[config.mk]
export PLATFORM = asap7
export DESIGN_NAME = fetch_stage_flat
export DESIGN_NICKNAME = d
export VERILOG_FILES = /design/src/rtl/fetch_stage_if.sv /design/src/rtl/fetch_stage.sv /design/src/flat_wrapper.sv
export SDC_FILE = /design/constraint.sdc
export NUM_CORES = 1
export LEC_CHECK = 0
export BUFFER_PORTS_ARGS = -buffer_cell BUFx4_ASAP7_75t_R
export CAP_MARGIN = 5
export CORE_UTILIZATION = 55
export CORNER = TC
export CTS_CLUSTER_DIAMETER = 5
export DETAILED_ROUTE_END_ITERATION = 12
export PLACE_DENSITY = 0.87
export SYNTH_ARGS = -nofsm -noshare
export SYNTH_HDL_FRONTEND = slang
export SYNTH_SLANG_ARGS = --single-unit
[constraint.sdc]
# times in ps, capacitances in fF
create_clock -name clk -period 960 [get_ports clk]
set_input_delay 192 -clock clk [delete_from_list [all_inputs] [get_ports clk]]
set_output_delay 192 -clock clk [all_outputs]
set_load 1 [all_outputs]
[src/rtl/fetch_stage_if.sv]
// fetch_stage_if
//   Bundles the fetch stage's control inputs, instruction-memory bus,
//   IF/ID register outputs and performance counters.
//   master : the fetch stage (drives imem_addr, id_*, perf_*)
//   slave  : the surrounding core / memory (drives stall, redirect,
//            redirect_target, imem_data)
interface fetch_stage_if;
  logic        stall;
  logic        redirect;
  logic [31:0] redirect_target;
  logic [31:0] imem_addr;
  logic [31:0] imem_data;
  logic        id_valid;
  logic [31:0] id_instr;
  logic [31:0] id_pc;
  logic [31:0] id_pc_plus8;
  logic [5:0]  id_opcode;
  logic [4:0]  id_rs1;
  logic [4:0]  id_rs2;
  logic [4:0]  id_rd;
  logic [15:0] id_immediate;
  logic [5:0]  id_function;
  logic [31:0] perf_fetched;
  logic [31:0] perf_stalls;
  logic [31:0] perf_flushes;

  modport master (
    input  stall, redirect, redirect_target, imem_data,
    output imem_addr, id_valid, id_instr, id_pc, id_pc_plus8,
           id_opcode, id_rs1, id_rs2, id_rd, id_immediate, id_function,
           perf_fetched, perf_stalls, perf_flushes
  );

  modport slave (
    output stall, redirect, redirect_target, imem_data,
    input  imem_addr, id_valid, id_instr, id_pc, id_pc_plus8,
           id_opcode, id_rs1, id_rs2, id_rd, id_immediate, id_function,
           perf_fetched, perf_stalls, perf_flushes
  );
endinterface

[src/rtl/fetch_stage.sv]
// fetch_stage
//   IF stage and IF/ID pipeline register of the pipelined DLX core. Holds the
//   PC, drives the instruction-memory address and captures the fetched word,
//   its PC and the PC+8 link value. Honours stall and redirect (redirect wins).
// Ports
//   clk    : core clock, rising-edge
//   reset  : asynchronous, active-high
//   bus    : fetch_stage_if.master (control in, imem bus, IF/ID out, perf out)
// Parameters
//   RESET_PC  : PC loaded on reset
//   NOP_INSTR : instruction word held in IF/ID while it carries a bubble
// Configuration
//   FETCH_PERF_EN : when defined, builds the fetched/stall/flush counters;
//                   otherwise perf_* are tied to zero and no flops exist.
// Field slices use DLX big-endian numbering: DLX bit i is bit (31-i) here,
// so the opcode (DLX [0:5]) is instr[31:26].
module fetch_stage #(
  parameter logic [31:0] RESET_PC  = 32'h0000_0000,
  parameter logic [31:0] NOP_INSTR = 32'h0000_0000
) (
  input  logic         clk,
  input  logic         reset,
  fetch_stage_if.master bus
);

  logic [31:0] pc;
  logic [31:0] id_instr;
  logic [31:0] id_pc;
  logic [31:0] id_pc_plus8;
  logic        id_valid;

  // Wrapping 32-bit arithmetic is intended: FFFF_FFFC + 4 = 0.
  logic [31:0] pc_plus4;
  logic [31:0] pc_plus8;
  assign pc_plus4 = pc + 32'd4;
  assign pc_plus8 = pc + 32'd8;

  // PC and IF/ID register: redirect, then stall, then normal advance.
  always_ff @(posedge clk or posedge reset) begin
    if (reset) begin
      pc          <= RESET_PC;
      id_valid    <= 1'b0;
      id_instr    <= NOP_INSTR;
      id_pc       <= 32'h0000_0000;
      id_pc_plus8 <= 32'h0000_0000;
    end else if (bus.redirect) begin
      // Word alignment: the two low target bits are discarded.
      pc       <= bus.redirect_target & ~32'h0000_0003;
      id_valid <= 1'b0;
      id_instr <= NOP_INSTR;
    end else if (!bus.stall) begin
      pc          <= pc_plus4;
      id_instr    <= bus.imem_data;
      id_pc       <= pc;
      id_pc_plus8 <= pc_plus8;
      id_valid    <= 1'b1;
    end
  end

  assign bus.imem_addr    = pc;
  assign bus.id_valid     = id_valid;
  assign bus.id_instr     = id_instr;
  assign bus.id_pc        = id_pc;
  assign bus.id_pc_plus8  = id_pc_plus8;
  assign bus.id_opcode    = id_instr[31:26];
  assign bus.id_rs1       = id_instr[25:21];
  assign bus.id_rs2       = id_instr[20:16];
  assign bus.id_rd        = id_instr[15:11];
  assign bus.id_immediate = id_instr[15:0];
  assign bus.id_function  = id_instr[5:0];

`ifdef FETCH_PERF_EN
  logic [31:0] perf_fetched;
  logic [31:0] perf_stalls;
  logic [31:0] perf_flushes;

  // Event counters, one per edge path; all wrap at 2^32.
  always_ff @(posedge clk or posedge reset) begin
    if (reset) begin
      perf_fetched <= 32'h0000_0000;
      perf_stalls  <= 32'h0000_0000;
      perf_flushes <= 32'h0000_0000;
    end else if (bus.redirect) begin
      perf_flushes <= perf_flushes + 32'd1;
    end else if (bus.stall) begin
      perf_stalls  <= perf_stalls + 32'd1;
    end else begin
      perf_fetched <= perf_fetched + 32'd1;
    end
  end

  assign bus.perf_fetched = perf_fetched;
  assign bus.perf_stalls  = perf_stalls;
  assign bus.perf_flushes = perf_flushes;
`else
  assign bus.perf_fetched = 32'h0000_0000;
  assign bus.perf_stalls  = 32'h0000_0000;
  assign bus.perf_flushes = 32'h0000_0000;
`endif

endmodule

[src/flat_wrapper.sv]
// flat-port wrapper written by rule: the top's interface ports become plain ports
module fetch_stage_flat 
#(
  parameter logic [31:0] RESET_PC  = 32'h0000_0000,
  parameter logic [31:0] NOP_INSTR = 32'h0000_0000
)
  (clk, reset, bus_stall, bus_redirect, bus_redirect_target, bus_imem_data, bus_imem_addr, bus_id_valid, bus_id_instr, bus_id_pc, bus_id_pc_plus8, bus_id_opcode, bus_id_rs1, bus_id_rs2, bus_id_rd, bus_id_immediate, bus_id_function, bus_perf_fetched, bus_perf_stalls, bus_perf_flushes);
  fetch_stage_if bus_i ();
  input  logic clk;
  input  logic reset;
  input wire logic [$bits(bus_i.stall)-1:0] bus_stall;
  input wire logic [$bits(bus_i.redirect)-1:0] bus_redirect;
  input wire logic [$bits(bus_i.redirect_target)-1:0] bus_redirect_target;
  input wire logic [$bits(bus_i.imem_data)-1:0] bus_imem_data;
  output wire logic [$bits(bus_i.imem_addr)-1:0] bus_imem_addr;
  output wire logic [$bits(bus_i.id_valid)-1:0] bus_id_valid;
  output wire logic [$bits(bus_i.id_instr)-1:0] bus_id_instr;
  output wire logic [$bits(bus_i.id_pc)-1:0] bus_id_pc;
  output wire logic [$bits(bus_i.id_pc_plus8)-1:0] bus_id_pc_plus8;
  output wire logic [$bits(bus_i.id_opcode)-1:0] bus_id_opcode;
  output wire logic [$bits(bus_i.id_rs1)-1:0] bus_id_rs1;
  output wire logic [$bits(bus_i.id_rs2)-1:0] bus_id_rs2;
  output wire logic [$bits(bus_i.id_rd)-1:0] bus_id_rd;
  output wire logic [$bits(bus_i.id_immediate)-1:0] bus_id_immediate;
  output wire logic [$bits(bus_i.id_function)-1:0] bus_id_function;
  output wire logic [$bits(bus_i.perf_fetched)-1:0] bus_perf_fetched;
  output wire logic [$bits(bus_i.perf_stalls)-1:0] bus_perf_stalls;
  output wire logic [$bits(bus_i.perf_flushes)-1:0] bus_perf_flushes;
  assign bus_i.stall = bus_stall;
  assign bus_i.redirect = bus_redirect;
  assign bus_i.redirect_target = bus_redirect_target;
  assign bus_i.imem_data = bus_imem_data;
  assign bus_imem_addr = bus_i.imem_addr;
  assign bus_id_valid = bus_i.id_valid;
  assign bus_id_instr = bus_i.id_instr;
  assign bus_id_pc = bus_i.id_pc;
  assign bus_id_pc_plus8 = bus_i.id_pc_plus8;
  assign bus_id_opcode = bus_i.id_opcode;
  assign bus_id_rs1 = bus_i.id_rs1;
  assign bus_id_rs2 = bus_i.id_rs2;
  assign bus_id_rd = bus_i.id_rd;
  assign bus_id_immediate = bus_i.id_immediate;
  assign bus_id_function = bus_i.id_function;
  assign bus_perf_fetched = bus_i.perf_fetched;
  assign bus_perf_stalls = bus_i.perf_stalls;
  assign bus_perf_flushes = bus_i.perf_flushes;
  fetch_stage #(.RESET_PC(RESET_PC), .NOP_INSTR(NOP_INSTR)) u_core (.clk(clk), .reset(reset), .bus(bus_i));
endmodule
==> results.md <==
- Critical path class: input port to register
- Cells after synthesis: 851
- Critical path cell sequence: BUFx4 -> NOR2x1 -> BUFx6f -> NAND2x1 -> AO21x1 -> OA211x2
- Area Overhead vs Synth: 25.4%
- Crit path depth: 6
- Unrepaired setup endpoints after global routing: no
- Syn Area/Cell: 0.125 um^2
- Die Width: 15.9 um
- Area taken by multi-input logic gates: 39.9 um^2
- Avg Vias per Cell: 6.28
- PwrDens: 3210 nW/um^2
- Wire length of the first global-routing pass: 3.66 mm
- DP HPWL: 1.80 mm
- Final setup viols: 0
- CP required: 1017 ps
- Ys async rst share: 100%
- CP arrival: 529 ps
- Hold path depth: 1
- Num ports: 336
- Layout Utilization: 69.9%
- Wire per inst: 1.97 um
- Simple-gate share of the synthesized area: 18.7%
- Clock root buffer: BUFx4
- Crit path time final: 472 ps
- Post-CTS sizing: 0
- Fmax: 2120 MHz
- WL final: 2.44 mm
- Maxcap violations: 0
- Critical Path Source Type: input port
- First-pass iteration count of the detailed router: 4
- Leak: 99.9 nW
- Final hold viol count: 0
- Clock tree from TritonCTS: built
- Num CTS Buffers: 17
- Fraction of layout cells with a size suffix above 1: 39.0%
- Drt drc: 0
- Layout Nets: 1194
- RD Place Congestion: 0.572
- GR Util All Layers: 11.5%
- XOR/XNOR Fraction of Synth Area: 4.57%
- Deepest clock path buffer count: 2
- Number of routed nets with antenna violations: 0
- Adder-Cell Fraction of Synth Area: 0%
- Worst VDD drop: 1.26 mV
- Worst slew pin tran: 237 ps
- Largest net degree at the start of global routing: 84
- Number of port buffers: 231
- Hold Buf Count CTS: 0
- Status: complete, no violations
- Main combinational cell family by area after synthesis: buffers and inverters
- CP top delay family: simple AND/OR/NAND/NOR gates
- Initial DRC Count: 150
- # fillers: 1000
- Gr ovfl total: 0
- Vias in the first global route: 7419
- Die area: 253 um^2
- Clock Latency Late Sink: 82 ps
- Compound-gate portion of the synthesized area: 14.1%
- Max incr delay on CP: 71 ps
- Synthesized area: 106 um^2
- Diodes inserted: 0
- Die Y: 15.9 um
- Critical-path top delay cell: NOR2x1
- Synth warn: 1
- Clock net sink count: 122
- Finished Layout Cells: 1241
- Placed cell count: 1209
- Dominant synthesized flop cell: DFFASRHQNx1
- Final worst setup slack: 488 ps
- Unique masters post-synth: 28
- Clock Skew: 4.76 ps
- HP Class: register to register
- Rel. slew slack: 26.0%
- Reg2Reg Depth: 5
- Post-route setup TNS: 0 ps
- Core Footprint: 191 um^2
- Critical path capture point type: register
- Reg clk slew, reported paths: 14 ps
- Pwr Total: 0.429 mW
- H-tree lvl count: 4
- Fin crit share: 49.2%
- Cell Rows: 51
- Synthesized flop and latch total: 122
- Worst-path fanout max: 83
- Max-slew violation count: 0
- Post-CTS Setup Bufs: 0
- Register area: 46.2 um^2
- Post-synthesis sequential area ratio: 43.4%
- Buf/Inv on CP: 2
- Initial Utilization: 55.7%
- Vias after detailed routing: 7793
- Pre-CTS setup slack: 445 ps
==> path summary, 6_finish.rpt <==
path	slack [ps]	end	startpoint
max	488	u_core.bus.id_pc_plus8[18]$_DFFE_PP0P_	bus_stall
min in group asynchronous	147	u_core.bus.id_instr[4]$_DFFE_PP0P_	reset
max in group asynchronous	617	u_core.bus.id_instr[2]$_DFFE_PP0P_	reset
min	57	u_core.bus.id_pc_plus8[25]$_DFFE_PP0P_	u_core.bus.id_pc_plus8[25]$_DFFE_PP0P_
max reg2reg	573	u_core.bus.imem_addr[26]$_DFFE_PP0P_	u_core.bus.imem_addr[8]$_DFFE_PP0P_
min reg2reg	57	u_core.bus.id_pc_plus8[25]$_DFFE_PP0P_	u_core.bus.id_pc_plus8[25]$_DFFE_PP0P_
==> layout make-up <==
type | instances | area share [%]
Sequential cell | 122 | 34.6
Multi-Input combinational cell | 400 | 29.9
Timing Repair Buffer | 233 | 17.8
Tie cell | 224 | 7.34
Inverter | 128 | 4.22
Clock buffer | 27 | 3.62
Tap cell | 102 | 2.23
Clock inverter | 5 | 0.273
==> metal layers <==
| metal | routed length [um] | up-vias | GRT usage [%] | share of wire [%] |
|---|---|---|---|---|
| M1 | - | 2831 | - | - |
| M7 | 0 | - | 0 | 0 |
| M3 | 1120 | 701 | 22.3 | 46 |
| M5 | 253 | 0 | 6.13 | 10 |
| M6 | 0 | 0 | 0 | 0 |
| M2 | 725 | 4014 | 23.1 | 30 |
| M4 | 340 | 247 | 5.43 | 14 |
==> state kept, by name (all words and copies together), names as in the netlist <==
signal,cells
u_core.bus.id_valid,1
u_core.bus.id_instr,32
u_core.bus.imem_addr,30
u_core.bus.id_pc,29
u_core.bus.id_pc_plus8,30
==> worst reg2reg max path, stage delays in order (launching register included) <==
cell and delay, ps:
DFFASRHQNx1 86, OR4x1 69, OR5x1 96, OR4x1 61, OA211x2 34, AO221x1 32
==> cell usage after synthesis, types with 8 or more instances <==
cell type | n | share of area (%)
OA21x2 | 38 | 3.6
XNOR2x2 | 25 | 3.8
INVx1 | 128 | 5.3
OR3x1 | 28 | 2.3
BUFx2 | 193 | 13
OAI21x1 | 14 | 1.5
OR2x2 | 10 | 0.82
NOR2x1 | 8 | 0.66
AND3x1 | 18 | 1.5
NAND2x1 | 35 | 2.9
AO21x1 | 79 | 6.5
AND2x2 | 94 | 7.7
DFFASRHQNx1 | 122 | 43
OR4x1 | 24 | 2.3
==> report_power, final <==
part,switching (mW),internal [mW],total [mW]
sequential,0.0127,0.138,0.151
clock,0.0601,0.102,0.163
combinational,0.0500,0.0657,0.116
total,0.123,0.306,0.429
==> placed cells by master, fill, tap and decap left out, types with 2 or more instances in the layout <==
cell	n
NOR2x1	8
OR4x1	24
BUFx8	6
NAND2x1	35
BUFx2	3
XNOR2x1	4
AO221x1	5
BUFx10	17
INVx3	6
AND3x1	18
OR3x1	28
XNOR2x2	25
TIELOx1	102
AO21x1	79
INVx1	126
OR5x1	4
DFFASRHQNx1	122
BUFx4	232
OAI21x1	14
AND2x2	94
AOI21x1	2
OA21x2	38
OR2x2	10
TIEHIx1	122
OA211x2	5
AO31x2	3
==> per-stage QoR <==
step	instance area [um^2]	hold WS [ps]
final	134	57.1
after floorplan	116	54.8
after global routing	134	57.6
after CTS	134	57.0
after global placement	128	57.1
after detailed placement	128	57.3
==> cells by family (layout without fill, tap and decap cells) <==
| kind of cell | Yosys count | after routing |
|---|---|---|
| AO/OA/AOI/OAI | 148 | 148 |
| XOR/XNOR | 30 | 30 |
| buffers and inverters | 327 | 393 |
| flip-flops | 122 | 122 |
| other | 2 | 224 |
| AND/OR/NAND/NOR | 222 | 222 |
Note: power is estimated with default switching activity, not from simulation.
